[config.mk]
export PLATFORM = asap7
export DESIGN_NAME = ddr_rd_arb2
export DESIGN_NICKNAME = d
export VERILOG_FILES = /design/src/rtl/ddr_rd_arb2.sv
export SDC_FILE = /design/constraint.sdc
export NUM_CORES = 1
export LEC_CHECK = 0
export BUFFER_PORTS_ARGS = -buffer_cell BUFx4_ASAP7_75t_R
export CAP_MARGIN = 15
export CORE_AREA = 1.5 1.5 30.1 30.3
export CORNER = BC
export DETAILED_ROUTE_END_ITERATION = 10
export DIE_AREA = 0 0 31.6 31.8
export GPL_TIMING_DRIVEN = 1
export PLACE_DENSITY = 0.36
export SLEW_MARGIN = 20
export SYNTH_ARGS = -nofsm -noshare
export SYNTH_HDL_FRONTEND = slang
export SYNTH_SLANG_ARGS = --single-unit
[constraint.sdc]
# times in ps, capacitances in fF
create_clock -name clk -period 350 [get_ports clk]
set_clock_uncertainty 5 [all_clocks]
set_input_delay 105 -clock clk [delete_from_list [all_inputs] [get_ports clk]]
set_output_delay 105 -clock clk [all_outputs]
set_load 0.5 [all_outputs]
[src/rtl/ddr_rd_arb2.sv]
// ddr_rd_arb2 -- two-master round-robin arbiter for the DDR AXI4 read path.
// One master owns the slave port for a whole burst, from the AR handshake
// through the accepted RLAST beat. The R channel is steered to that master
// only. RLAST is checked against the requested burst length, and a mismatch
// raises a sticky error flag that only reset clears.
module ddr_rd_arb2 #(
  parameter int ADDR_W = 30,
  parameter int DATA_W = 256,
  parameter int LEN_W  = 8
) (
  input  logic              clk,
  input  logic              rst,
  // master 0 (CPU cache / bootloader)
  input  logic [ADDR_W-1:0] m0_araddr,
  input  logic [LEN_W-1:0]  m0_arlen,
  input  logic              m0_arvalid,
  output logic              m0_arready,
  output logic [DATA_W-1:0] m0_rdata,
  output logic [1:0]        m0_rresp,
  output logic              m0_rlast,
  output logic              m0_rvalid,
  input  logic              m0_rready,
  // master 1 (Versat DMA)
  input  logic [ADDR_W-1:0] m1_araddr,
  input  logic [LEN_W-1:0]  m1_arlen,
  input  logic              m1_arvalid,
  output logic              m1_arready,
  output logic [DATA_W-1:0] m1_rdata,
  output logic [1:0]        m1_rresp,
  output logic              m1_rlast,
  output logic              m1_rvalid,
  input  logic              m1_rready,
  // DDR read port
  output logic              s_arid,
  output logic [ADDR_W-1:0] s_araddr,
  output logic [LEN_W-1:0]  s_arlen,
  output logic [2:0]        s_arsize,
  output logic [1:0]        s_arburst,
  output logic              s_arvalid,
  input  logic              s_arready,
  input  logic [DATA_W-1:0] s_rdata,
  input  logic [1:0]        s_rresp,
  input  logic              s_rlast,
  input  logic              s_rvalid,
  output logic              s_rready,
  // status
  output logic              grant,
  output logic              busy,
  output logic              err
);

  localparam int NM = 2;
  // Every beat uses the full bus width.
  localparam logic [2:0] ARSIZE = 3'($clog2(DATA_W / 8));

  typedef enum logic [1:0] {
    IDLE = 2'd0,
    ADDR = 2'd1,
    DATA = 2'd2
  } state_t;

  state_t           state_reg;
  logic             grant_reg;
  logic             last_grant_reg;
  logic [LEN_W-1:0] len_q_reg;
  logic [LEN_W-1:0] beat_reg;
  logic             err_reg;

  // Master ports gathered into arrays so routing can be written once per master.
  logic [ADDR_W-1:0] m_araddr [NM];
  logic [LEN_W-1:0]  m_arlen  [NM];
  logic [NM-1:0]     m_arvalid;
  logic [NM-1:0]     m_rready;
  logic [NM-1:0]     m_arready;
  logic [NM-1:0]     m_rvalid;
  logic [NM-1:0]     m_rlast;
  logic [DATA_W-1:0] m_rdata  [NM];
  logic [1:0]        m_rresp  [NM];

  logic addr_phase;
  logic data_phase;
  logic ar_fire;
  logic r_fire;
  logic pick;
  logic len_mismatch;

  assign m_araddr[0]  = m0_araddr;
  assign m_araddr[1]  = m1_araddr;
  assign m_arlen[0]   = m0_arlen;
  assign m_arlen[1]   = m1_arlen;
  assign m_arvalid    = {m1_arvalid, m0_arvalid};
  assign m_rready     = {m1_rready, m0_rready};

  assign m0_arready   = m_arready[0];
  assign m1_arready   = m_arready[1];
  assign m0_rvalid    = m_rvalid[0];
  assign m1_rvalid    = m_rvalid[1];
  assign m0_rlast     = m_rlast[0];
  assign m1_rlast     = m_rlast[1];
  assign m0_rdata     = m_rdata[0];
  assign m1_rdata     = m_rdata[1];
  assign m0_rresp     = m_rresp[0];
  assign m1_rresp     = m_rresp[1];

  assign addr_phase   = (state_reg == ADDR);
  assign data_phase   = (state_reg == DATA);

  // Per-master steering: only the granted master sees the slave handshakes.
  genvar gi;
  generate
    for (gi = 0; gi < NM; gi++) begin : g_route
      logic sel;
      assign sel           = (grant_reg == 1'(gi));
      assign m_arready[gi] = addr_phase && sel && s_arready;
      assign m_rvalid[gi]  = data_phase && sel && s_rvalid;
      assign m_rlast[gi]   = (data_phase && sel) ? s_rlast : 1'b0;
      assign m_rdata[gi]   = (data_phase && sel) ? s_rdata : '0;
      assign m_rresp[gi]   = (data_phase && sel) ? s_rresp : 2'b00;
    end
  endgenerate

  // Slave-side request comes straight from the granted master's held inputs.
  assign s_arvalid = addr_phase;
  assign s_arid    = addr_phase ? grant_reg : 1'b0;
  assign s_araddr  = addr_phase ? m_araddr[grant_reg] : '0;
  assign s_arlen   = addr_phase ? m_arlen[grant_reg] : '0;
  assign s_arsize  = ARSIZE;
  assign s_arburst = 2'b01;
  assign s_rready  = data_phase ? m_rready[grant_reg] : 1'b0;

  assign ar_fire   = addr_phase && s_arready;
  assign r_fire    = data_phase && s_rvalid && s_rready;

  // A beat is wrong when RLAST does not coincide with the final expected beat.
  assign len_mismatch = s_rlast != (beat_reg == len_q_reg);

  assign grant = grant_reg;
  assign busy  = (state_reg != IDLE);
  assign err   = err_reg;

  // Winner selection: a lone requester wins, a tie goes to whoever was not served last.
  always_comb begin
    pick = grant_reg;
    case (m_arvalid)
      2'b01:   pick = 1'b0;
      2'b10:   pick = 1'b1;
      2'b11:   pick = ~last_grant_reg;
      default: pick = grant_reg;
    endcase
  end

  // Burst-ownership FSM: grant in IDLE, forward AR in ADDR, count beats in DATA.
  always_ff @(posedge clk) begin
    if (rst) begin
      state_reg      <= IDLE;
      grant_reg      <= 1'b0;
      last_grant_reg <= 1'b1;
      len_q_reg      <= '0;
      beat_reg       <= '0;
      err_reg        <= 1'b0;
    end else begin
      case (state_reg)
        IDLE: begin
          if (|m_arvalid) begin
            grant_reg <= pick;
            len_q_reg <= m_arlen[pick];
            state_reg <= ADDR;
          end
        end
        ADDR: begin
          // The grant stays put even if the master drops arvalid here.
          if (ar_fire) begin
            beat_reg  <= '0;
            state_reg <= DATA;
          end
        end
        DATA: begin
          if (r_fire) begin
            beat_reg <= beat_reg + LEN_W'(1);
            if (len_mismatch) begin
              err_reg <= 1'b1;
            end
            // Only RLAST ends the burst; a length error never cuts it short.
            if (s_rlast) begin
              last_grant_reg <= grant_reg;
              state_reg      <= IDLE;
            end
          end
        end
        default: state_reg <= IDLE;
      endcase
    end
  end

endmodule

# After elaboration in Yosys (flattened, before gate mapping)
# Cells that the tools add are included.
[word_totals] register_bits=21 input_bits=343 output_inout_bits=571 word_cells=75
[classes] addsub=1 order_cmp=3 eq_ne=11 mux=30 n_bitwise=4 n_reduce_logical=20
[op_table] operator="$mux W256" n=2
[op_table] operator="$mux W30" n=4
[op_table] operator="$mux W8" n=9
[op_table] operator="$pmux W8 S2" n=1
[op_table] operator="$mux W2" n=6
[op_table] operator="$logic_and A1 B1 Y1" n=11
[op_table] operator="$reduce_and A3 Y1" n=3
[op_table] operator="$add A8 B1 Y8 const B" n=1
[op_table] operator="$eq A8 B8 Y1" n=1
[op_table] operator="$eq A2 B2 Y1 const B" n=3
[op_table] operator="$mux W1" n=6
[op_table] operator="$pmux W2 S3" n=1
[op_table] operator="$eq A2 B1 Y1 const B" n=2
[op_table] operator="$ge A2 B2 Y1 const B" n=2
[op_table] operator="$ne A2 B1 Y1 const B" n=2
[op_table] operator="$ne A2 B2 Y1 const B" n=2
[op_table] operator="$not A1 Y2" n=2
[op_table] operator="$reduce_and A4 Y1" n=1
[op_table] operator="$reduce_bool A2 Y1" n=2
[op_table] operator="$pmux W1 S3" n=1
[op_table] operator="$logic_not A2 Y1" n=1
[op_table] operator="$lt A1 B2 Y1 const B" n=1
[op_table] operator="$not A1 Y1" n=2
[op_table] operator="$reduce_and A2 Y1" n=1
[op_table] operator="other kinds (2)" n=2

# Longest topological paths before layout
# Gate-level depths: netlist of run 1.
[logic_depth] word_depth=6 mapped_depth=7 mapped_depth_nobuf=5

# Least setup slack after synthesis of run 1
# Ideal clock, no wire load.
[synth_timing] path_kind="register -> output" start="register state_reg[1]" end="output m0_rdata[100]" arrival_ps=162.6 required_ps=240.0 slack_ps=77.4 path_stages_with_launch=7 path_buffers=3 cell_sequence="DFFHQNx1 -> INVx1 -> AND3x1 -> BUFx2 -> BUFx3 -> BUFx2 -> AND2x2"
[synth_between] elab_chain_len=3
[synth_lines] item="start, declared" line_no="62" rtl="state_t state_reg;"
[synth_lines] item="start signal, assigned" line_no="155" rtl="state_reg <= IDLE;"
[synth_lines] item="start signal, assigned" line_no="167" rtl="state_reg <= ADDR;"
[synth_lines] item="start signal, assigned" line_no="174" rtl="state_reg <= DATA;"
[synth_lines] item="$eq A2 B2 Y1" line_no="106" rtl="assign data_phase = (state_reg == DATA);"
[synth_lines] item="$logic_and A1 B1 Y1" line_no="117" rtl="assign m_rdata[gi] = (data_phase && sel) ? s_rdata : '0;"
[synth_lines] item="$mux W256" line_no="117"
[synth_lines] item="end, declared" line_no="18" rtl="output logic [DATA_W-1:0] m0_rdata,"
# No other way between the ends.

# Final worst setup path of run 1
[layout_timing] start="register grant_reg, in the netlist grant" end="output s_araddr[15]"
[layout_between] elab_chain_len=5
[layout_lines] item="start, declared" line_no="63" rtl="logic grant_reg;"
[layout_lines] item="start signal, assigned" line_no="165" rtl="grant_reg <= pick;"
[layout_lines] item="$not A1 Y2 (implied by the code)" line_no="125" rtl="assign s_araddr = addr_phase ? m_araddr[grant_reg] : '0;"
[layout_lines] item="$mux W30 (implied by the code) (3 in a row)" line_no="125"
[layout_lines] item="$mux W30" line_no="125"
[layout_lines] item="end, declared" line_no="35" rtl="output logic [ADDR_W-1:0] s_araddr,"
# No other way between the ends. The select of a mux whose other input is x is not followed.

==> reports/qor.yml, run 1 <==
sta:
  fmaxAchievable_ghz: 2.88
  drv_slew: 0
  timing.final.ws_setup_ps: 2.85
  fin_crit_ps: 347
  tns_ps: 0
  slew_headroom: 0.601
  hold_viol_final: 0
  tightest_slew_ps: 128
  setup_viol: 0
  rsz0062_at_grt: "no"
  post-route-period-util: 0.992
cells_and_area:
  fin_nets: 2071
  multi_input_area_sq_um: 67.1
  final_cell_mix: "BUFx4, AND2x2, AO21x1, BUFx3, DFFHQNx1"
  nFillCells: 3847
  syn_to_final_growth_pct: 125
  diodes: 0
  layout-drive-gt1-share: 0.922
  final_core_util: 0.219
  layout.area.seq_sq_um: 6.17
  design_area_sq_um: 179
  mostFrequentLayoutCell: "BUFx4"
floorplan:
  ios: 914
  start_util: 0.0974
  die_w_um: 31.6
  placement_rows: 106
  core-area_sq_um: 818
  die_area_sq_mm: 0.00100
  die_h_um: 31.8
drt:
  drtPass1Iterations: 4
  postRouteAntennaNets: 0
  wire_per_inst_um: 4.06
  via_per_inst: 5.87
  routed_wl_um: 8090
  num_vias: 11700
  drt_iter0_markers: 100
  wl_m2_um: 2580
  route.m4.wl_um: 1360
  drc: 0
  m3_length_um: 2880
critical_path:
  cp_max_fo: 41
  start_kind: "flop"
  crit_slowest_cell: "DFFHQNx2"
  slowest_delay_ps: 54
  path_cells: "BUFx6f > BUFx6f > AND2x2 > AO21x1 > AND2x2 > BUFx4"
  worstPathRequired_ps: 240
  arrival_ps: 237
  path_buf_inv: 3
  path_delay_family: "flip-flops"
  worstSetupEndpointType: "primary output"
  criticalPathCategory: "reg2out"
power:
  total_power_mw: 0.701
  p_leak_nw: 153
  ir_worst_vdd_mv: 1.80
  power_density_mw_per_mm2: 3920
clock_tree:
  cts_buffers: 3
  holdBufCountCts: 0
  clk_transition_reported_paths_ps: 13
  htreeDepth: 1
  cts_tree: "done"
  cts_root_buffer: "BUFx8"
  insertion_delay_ps: 35
  cts_max_path_buffers: 2
  clock-sinks: 21
placement:
  post_dp_cell_area_sq_um: 177
  pre_cts_ws_ps: 24.1
  place_congestion: 0.630
  port_buffers: 908
  dpl.hpwl_um: 7330
run:
  cap_violations: 0
yosys:
  avgSynthCellArea_sq_um: 0.0928
  ys_ff_latch: 21
  synthesis.area_sq_um: 79.6
  synth_fa_ha_area_frac: 0
  netlist.area_leader.share: 0.661
  synth_cells: 858
  yosys.area_share.simple: 0.710
  synth_area_leaders: "AND2x2, DFFHQNx1, BUFx2"
  yosys_warnings: 1
  synth_comb_area_leader: "simple AND/OR/NAND/NOR gates"
  synth_xor_area_frac: 0.0203
  ys_types: 32
  synth_top_cell_by_area: "AND2x2"
  synth-compound-area-share: 0.107
  seq_area_frac_synth: 0.0769
global_route:
  grt_pass1_wl_um: 10200
  grt_max_degree: 49
  grt_pass1_vias: 11300
  grt_usage: 0.0915
  grt-ovfl-total: 0
outcome:
  status: "complete, no violations"
hold_path:
  hold_path_class: "reg2reg"
## power breakdown
group	total (mW)	switching (mW)	internal, mW
combinational	0.519	0.178	0.340
sequential	0.108	0.00766	0.100
clock	0.0743	0.0317	0.0426
total	0.701	0.218	0.483
## through the flow
step           cells  hold WS [ps]
6_report        1993          45.2
5_1_grt         1993          46.4
4_1_cts         1986          45.1
3_5_place_dp    1975          44.0
3_3_place_gp    1975          44.3
2_1_floorplan    861          40.4
## final cells by class
class,count,area share
clock buffers,4,0.00334
tie cells,5,0.00122
well taps,266,0.0433
repair buffers,942,0.539
inverters,15,0.00407
multi-input cells,740,0.374
flip-flops and latches,21,0.0344
## tightest hold or removal path: stages, from the launching register on
cell and delay [ps]:
DFFHQNx1 35, INVx1 8, AO221x1 19
## cell usage after synthesis (all sizes together)
cell,count
AO221,1
AO22,1
INV,15
XOR2,2
OAI21,5
AND2,603
OR4,2
DFFHQN,21
OR2,1
OR5,1
AO21,51
XNOR2,8
AND4,2
AND5,1
NOR2,5
OA21,13
TIEHI,1
OR3,4
AOI21,3
AOI221,1
NOR3,1
TIELO,1
NAND2,13
BUF,82
OA211,11
AND3,9
## cells by family after synthesis
kind of cell,after synthesis
and+or+nand+nor,642
buffers and inverters,97
AOI/OAI and AO/OA,86
DFF,21
xor gates and xnor gates,10
other,2
## path summary, 6_finish.rpt
kind	startpoint	to	slack, ps	depth (start not counted)
worst max-delay path	grant	s_araddr[15]	3	6
worst min register to register	err	err	45	2
worst max register to register	grant	len_q_reg[5]	130	6
worst min-delay path	err	err	45	2
## per-layer routing
layer / vias to the layer above / global-route usage / share of wire
M7: - / 0 / 0
M6: 4 / 0.000245 / 0.00025
M5: 12 / 0.0772 / 0.16
M4: 576 / 0.0801 / 0.17
M3: 1202 / 0.146 / 0.36
M2: 5564 / 0.159 / 0.32
M1: 4340 / - / -
## repair_timing
item,CTS,global route
cloned,2,0
endpoints found under the setup margin,389,278
setup buffers,5,7
pin swaps,2,0
endpoints found under the hold margin,0,0
gates resized for setup,5,3
Power figures use the tool's default switching activity.
==> inputs of run 2 (changes only) <==
--- a/config.mk
+++ b/config.mk
@@ -11,7 +11,7 @@
 export CORNER = BC
 export DETAILED_ROUTE_END_ITERATION = 10
 export DIE_AREA = 0 0 31.6 31.8
-export GPL_TIMING_DRIVEN = 1
+export GPL_TIMING_DRIVEN = 0
 export PLACE_DENSITY = 0.36
 export SLEW_MARGIN = 20
 export SYNTH_ARGS = -nofsm -noshare
==> reports/qor.yml, run 2 (synthesis results as in run 1) <==
outcome:
  status: "complete, no violations"
cells_and_area:
  mostFrequentLayoutCell: "BUFx4"
  fin_nets: 2121  # +2.4%
  syn_to_final_growth_pct: 129
  final_cell_mix: "BUFx4, AND2x2, AO21x1, BUFx2, BUFx3"
  design_area_sq_um: 182  # +1.7%
  nFillCells: 3797  # -1.3%
  diodes: 0  # unchanged
  layout-drive-gt1-share: 0.922  # about the same
power:
  power_density_mw_per_mm2: 3870  # -1.1%
  total_power_mw: 0.705  # +0.57%
  seq_power_share: 0.149  # -0.005
  internal_power_mw: 0.487  # +0.73%
  p_sw_frac: 0.309  # -0.00109
  p_sw_mw: 0.218  # +0.22%
  ir_worst_vdd_mv: 1.86  # +3.3%
  comb_power_share: 0.745  # +0.005
  clockPowerShare: 0.105  # about the same
  p_leak_nw: 156  # +1.7%
critical_path:
  criticalPathCategory: "reg2out"
  crit_path_start: "grant"
  worstPathRequired_ps: 240  # about the same
  path_cells: "BUFx6f > INVx5 > AND3x1 > BUFx6f > BUFx6f > BUFx2 > AND2x2 > BUFx4"
  reg2reg_to: "beat_reg[7]"
  crit_top_cell: "BUFx6f"
  reg2reg_from: "beat_reg[0]"
  ff2ff_setup_slack_ps: 144  # +13 ps
  ff2ff_path_depth: 5  # -1
  worstSetupEndpointType: "primary output"
  arrival_ps: 230  # -7 ps
  slowest_delay_ps: 41  # -13 ps
  start_kind: "flop"
  crit_slowest_cell: "DFFHQNx1"
  cp_max_fo: 10  # -76%
global_route:
  grt_pass1_wl_um: 10300  # +0.94%
  grt_usage: 0.0924  # +0.000923
  grt_pass1_vias: 11400  # +1.1%
  grt_max_degree: 12  # -76%
  grt-ovfl-total: 0  # unchanged
clock_tree:
  cts_root_buffer: "BUFx8"
  cts_max_path_buffers: 2  # unchanged
  clk_transition_reported_paths_ps: 13  # about the same
  insertion_delay_ps: 35  # about the same
  htreeDepth: 1  # unchanged
  cts_buffers: 3  # unchanged
  clock-sinks: 21  # unchanged
  cts_tree: "done"
drt:
  num_vias: 11800  # +0.50%
  postRouteAntennaNets: 0  # unchanged
  drc: 0  # unchanged
  wire_per_inst_um: 4.01  # -1.2%
  via_per_inst: 5.75  # -2.0%
  drt_iter0_markers: 82  # -18%
  drtPass1Iterations: 4  # unchanged
  routed_wl_um: 8190  # +1.2%
sta:
  rsz0062_at_grt: "yes"
  post-route-period-util: 0.972  # -0.0200
  fmaxAchievable_ghz: 2.94  # +2.1%
  hold_viol_final: 0  # unchanged
  hold_ws_ps: 44.1  # -1.10 ps
  drv_slew: 0  # unchanged
  slew_headroom: 0.836  # +0.235
  timing.final.ws_setup_ps: 9.85  # +7.00 ps
  tightest_slew_ps: 52.5  # -75.2 ps
  fin_crit_ps: 340  # -7.00 ps
  setup_viol: 0  # unchanged
  tns_ps: 0  # unchanged
floorplan:
  core-area_sq_um: 818  # unchanged
  die_w_um: 31.6  # unchanged
  start_util: 0.0974  # unchanged
  die_h_um: 31.8  # unchanged
  placement_rows: 106  # unchanged
  die_area_sq_mm: 0.00100  # unchanged
  ios: 914  # unchanged
placement:
  pre_cts_ws_ps: 14.7  # -9.45 ps
  port_buffers: 908  # unchanged
  dpl.hpwl_um: 7680  # +4.8%
  place_congestion: 0.638  # +1.4%
  post_dp_cell_area_sq_um: 180  # +1.9%
hold_path:
  hold_path_class: "reg2reg"
  hold-path-cell-count: 2  # unchanged
  worstHoldStart: "err"
  hold_path_end: "err"
run:
  cap_violations: 0  # unchanged
==> run 2: cell types whose count changed in the layout (fill, tap and decap cells not counted), moves of 2 or more <==
cell,change
BUFx2,+49
DFFHQNx2,-2
DFFHQNx1,+2
BUFx3,+6
BUFx4f,+6
BUFx6f,-9
AND3x4,-2
AND3x2,-2
AND3x1,+2
==> run 2: layout make-up <==
type / count / area, sq um / share of cell area
tap: 266 / 7.76 / 0.0426
buffer: 82 / 7.09 / 0.0389
multi-input combinational: 738 / 66.6 / 0.366
tie: 5 / 0.219 / 0.00120
sequential: 21 / 6.14 / 0.0337
timing repair buffer: 912 / 93.0 / 0.511
inverter: 15 / 0.729 / 0.00400
clock buffer: 4 / 0.598 / 0.00328
==> run 2: repair_timing <==
item / in CTS / in global routing
gates cloned: 0 / 1
gates resized for setup: 29 / 18
endpoints found under the setup margin: 428 / 193
setup buffers: 1 / 2
pin swaps: 0 / 1
hold buffers: 0 / 0
==> run 2: metal layers <==
metal  vias up  global-route usage  wire (um)
M1        4435                   -          -
M2        5532               0.157       2570
M3        1179               0.138       2740
M4         600              0.0842       1420
M5           6              0.0896       1440
M6           4             0.00233         21
M7           -                   0          0
==> run 2: worst max-delay path by stage <==
| stage | end | slack (ps) |
|---|---|---|
| 3_5_place_dp | m1_rdata[202] | 15 |
| 4_1_cts | m1_rdata[202] | 3 |
| 2_1_floorplan | m0_rdata[100] | 77 |
| 5_1_grt | m0_rdata[66] | -0.4 |
| 3_3_place_gp | m1_rdata[202] | 15 |
| 6_report | m1_rdata[135] | 10 |
==> run 2: power by group through the flow <==
stage / Clock (mW) / Sequential (mW) / Combinational [mW]
finish: 0.0743 / 0.105 / 0.526
global route: 0.0770 / 0.106 / 0.550
CTS: 0.0744 / 0.105 / 0.529
detailed placement: 0 / 0.108 / 0.525
global placement: 0 / 0.108 / 0.525
floorplan: 0 / 0.107 / 0.206
==> run 2: critical path: cells and delay by family, from the launching register on <==
family                 cells  cell delay [ps]
buffers and inverters      6              105
flip-flops                 1               41
AND/OR/NAND/NOR            2               39
==> run 2: through the flow <==
| stage | utilization | cells |
|---|---|---|
| floorplan | - | 861 |
| global placement | 0.220 | 2035 |
| detailed placement | 0.220 | 2035 |
| CTS | 0.222 | 2040 |
| global route | 0.223 | 2043 |
| finish | 0.223 | 2043 |
==> inputs of run 3 (changes only) <==
--- a/config.mk
+++ b/config.mk
@@ -13,6 +13,7 @@
 export DIE_AREA = 0 0 31.6 31.8
 export GPL_TIMING_DRIVEN = 0
 export PLACE_DENSITY = 0.36
+export RECOVER_POWER = 25
 export SLEW_MARGIN = 20
 export SYNTH_ARGS = -nofsm -noshare
 export SYNTH_HDL_FRONTEND = slang
==> reports/qor.yml, run 3 (synthesis results as in run 1) <==
placement:
  port_buffers: 908  # unchanged
  dpl.hpwl_um: 7680  # unchanged
  pre_cts_ws_ps: 14.7  # unchanged
  post_dp_cell_area_sq_um: 180  # unchanged
  place_congestion: 0.638  # unchanged
  placedCellCount: 2035  # unchanged
floorplan:
  placement_rows: 106  # unchanged
  die_area_sq_mm: 0.00100  # unchanged
  start_util: 0.0974  # unchanged
  ios: 914  # unchanged
  die_w_um: 31.6  # unchanged
  core-area_sq_um: 818  # unchanged
  die_h_um: 31.8  # unchanged
drt:
  num_vias: 11800  # -0.043%
  route.m4.wl_um: 1420  # unchanged
  drt_iter0_markers: 82  # unchanged
  routed_wl_um: 8190  # about the same
  m3_length_um: 2740  # unchanged
  drtPass1Iterations: 4  # unchanged
  wire_per_inst_um: 4.01  # about the same
  via_per_inst: 5.75  # about the same
  postRouteAntennaNets: 0  # unchanged
  wl_m2_um: 2570  # unchanged
  drc: 0  # unchanged
critical_path:
  start_kind: "flop"
  crit_path_start: "grant"
  path_cells: "BUFx6f > INVx5 > AND3x1 > BUFx6f > BUFx6f > BUFx2 > AND2x2 > BUFx4"
  reg2reg_to: "beat_reg[7]"
  criticalPathCategory: "reg2out"
  cp_max_fo: 10  # unchanged
  reg2reg_from: "beat_reg[0]"
  crit_slowest_cell: "DFFHQNx1"
  crit_top_cell: "BUFx6f"
  worstSetupEndpointType: "primary output"
  arrival_ps: 230  # about the same
  ff2ff_path_depth: 5  # unchanged
  worstPathRequired_ps: 240  # about the same
  ff2ff_setup_slack_ps: 142  # -2 ps
  slowest_delay_ps: 41  # about the same
hold_path:
  hold-path-cell-count: 2  # unchanged
  hold_path_end: "err"
  hold_path_class: "reg2reg"
  worstHoldStart: "err"
outcome:
  status: "complete, no violations"
global_route:
  grt_usage: 0.0924  # unchanged
  grt_pass1_wl_um: 10300  # unchanged
  m4_usage: 0.0842  # unchanged
  grtUsagem3: 0.138  # unchanged
  use_m2: 0.157  # unchanged
  grt_max_degree: 12  # unchanged
  grt-ovfl-total: 0  # unchanged
  grt_pass1_vias: 11400  # unchanged
  grt.busiest_layer: "M2"
sta:
  drv_slew: 0  # unchanged
  hold_viol_final: 0  # unchanged
  fin_crit_ps: 340  # +0.00562 ps
  fmaxAchievable_ghz: 2.94  # about the same
  tns_ps: 0  # unchanged
  setup_viol: 0  # unchanged
  post-route-period-util: 0.972  # about the same
  hold_ws_ps: 44.1  # unchanged
  tightest_slew_ps: 52.6  # +0.0953 ps
  timing.final.ws_setup_ps: 9.84  # -0.00562 ps
  slew_headroom: 0.836  # about the same
  rsz0062_at_grt: "yes"
clock_tree:
  cts_tree: "done"
  cts_root_buffer: "BUFx8"
  insertion_delay_ps: 35  # about the same
  cts_max_path_buffers: 2  # unchanged
  cts_buffers: 3  # unchanged
  clock-sinks: 21  # unchanged
  holdBufCountCts: 0  # unchanged
  htreeDepth: 1  # unchanged
  clk_transition_reported_paths_ps: 13  # about the same
power:
  p_leak_nw: 156  # -0.14%
  total_power_mw: 0.705  # about the same
  power_density_mw_per_mm2: 3870  # about the same
  ir_worst_vdd_mv: 1.86  # about the same
cells_and_area:
  diodes: 0  # unchanged
  final_cell_mix: "BUFx4, AND2x2, BUFx2, AO21x1, BUFx3"
  layout-drive-gt1-share: 0.922  # unchanged
  fin_nets: 2121  # unchanged
  design_area_sq_um: 182  # about the same
  mostFrequentLayoutCell: "BUFx4"
  finalNonFillerCells: 2043  # unchanged
  syn_to_final_growth_pct: 129  # about the same
  final_core_util: 0.223  # about the same
run:
  cap_violations: 0  # unchanged
[run 3: layer usage]
| layer | share of wire | up-vias |
|---|---|---|
| M7 | 0 | - |
| M1 | - | 4435 |
| M6 | 0.0026 | 4 |
| M5 | 0.18 | 6 |
| M4 | 0.17 | 596 |
| M2 | 0.31 | 5531 |
| M3 | 0.33 | 1179 |
[run 3: where the power goes]
part           switching, mW  internal (mW)
registers            0.00539          0.100
clock network         0.0316         0.0426
logic                  0.181          0.344
[run 3: repair_timing]
item	CTS	global route
gates cloned	0	1
setup buffers	1	2
gates resized for setup	29	18
setup endpoints to repair	428	193
pin swaps	0	1
[run 3: critical path: cells and delay by family (launching register included)]
family	cells	cell delay [ps]
flops	1	41
simple gates	2	39
buf+inv	6	105
[run 3: cell type report]
type,count,area (sq um)
multi-input cells,738,66.5
tie cells,5,0.219
fillers,3799,636
well taps,266,7.76
flip-flops and latches,21,6.14
clock buffers,4,0.598
plain buffers,82,7.07
repair buffers,912,93.0
inverters,15,0.729
[run 3: how the worst max path moves through the flow]
stage               slack (ps)             to
floorplan                   77  m0_rdata[100]
global placement            15  m1_rdata[202]
detailed placement          15  m1_rdata[202]
CTS                          3  m1_rdata[202]
global route              -0.4   m0_rdata[66]
finish                      10  m1_rdata[135]
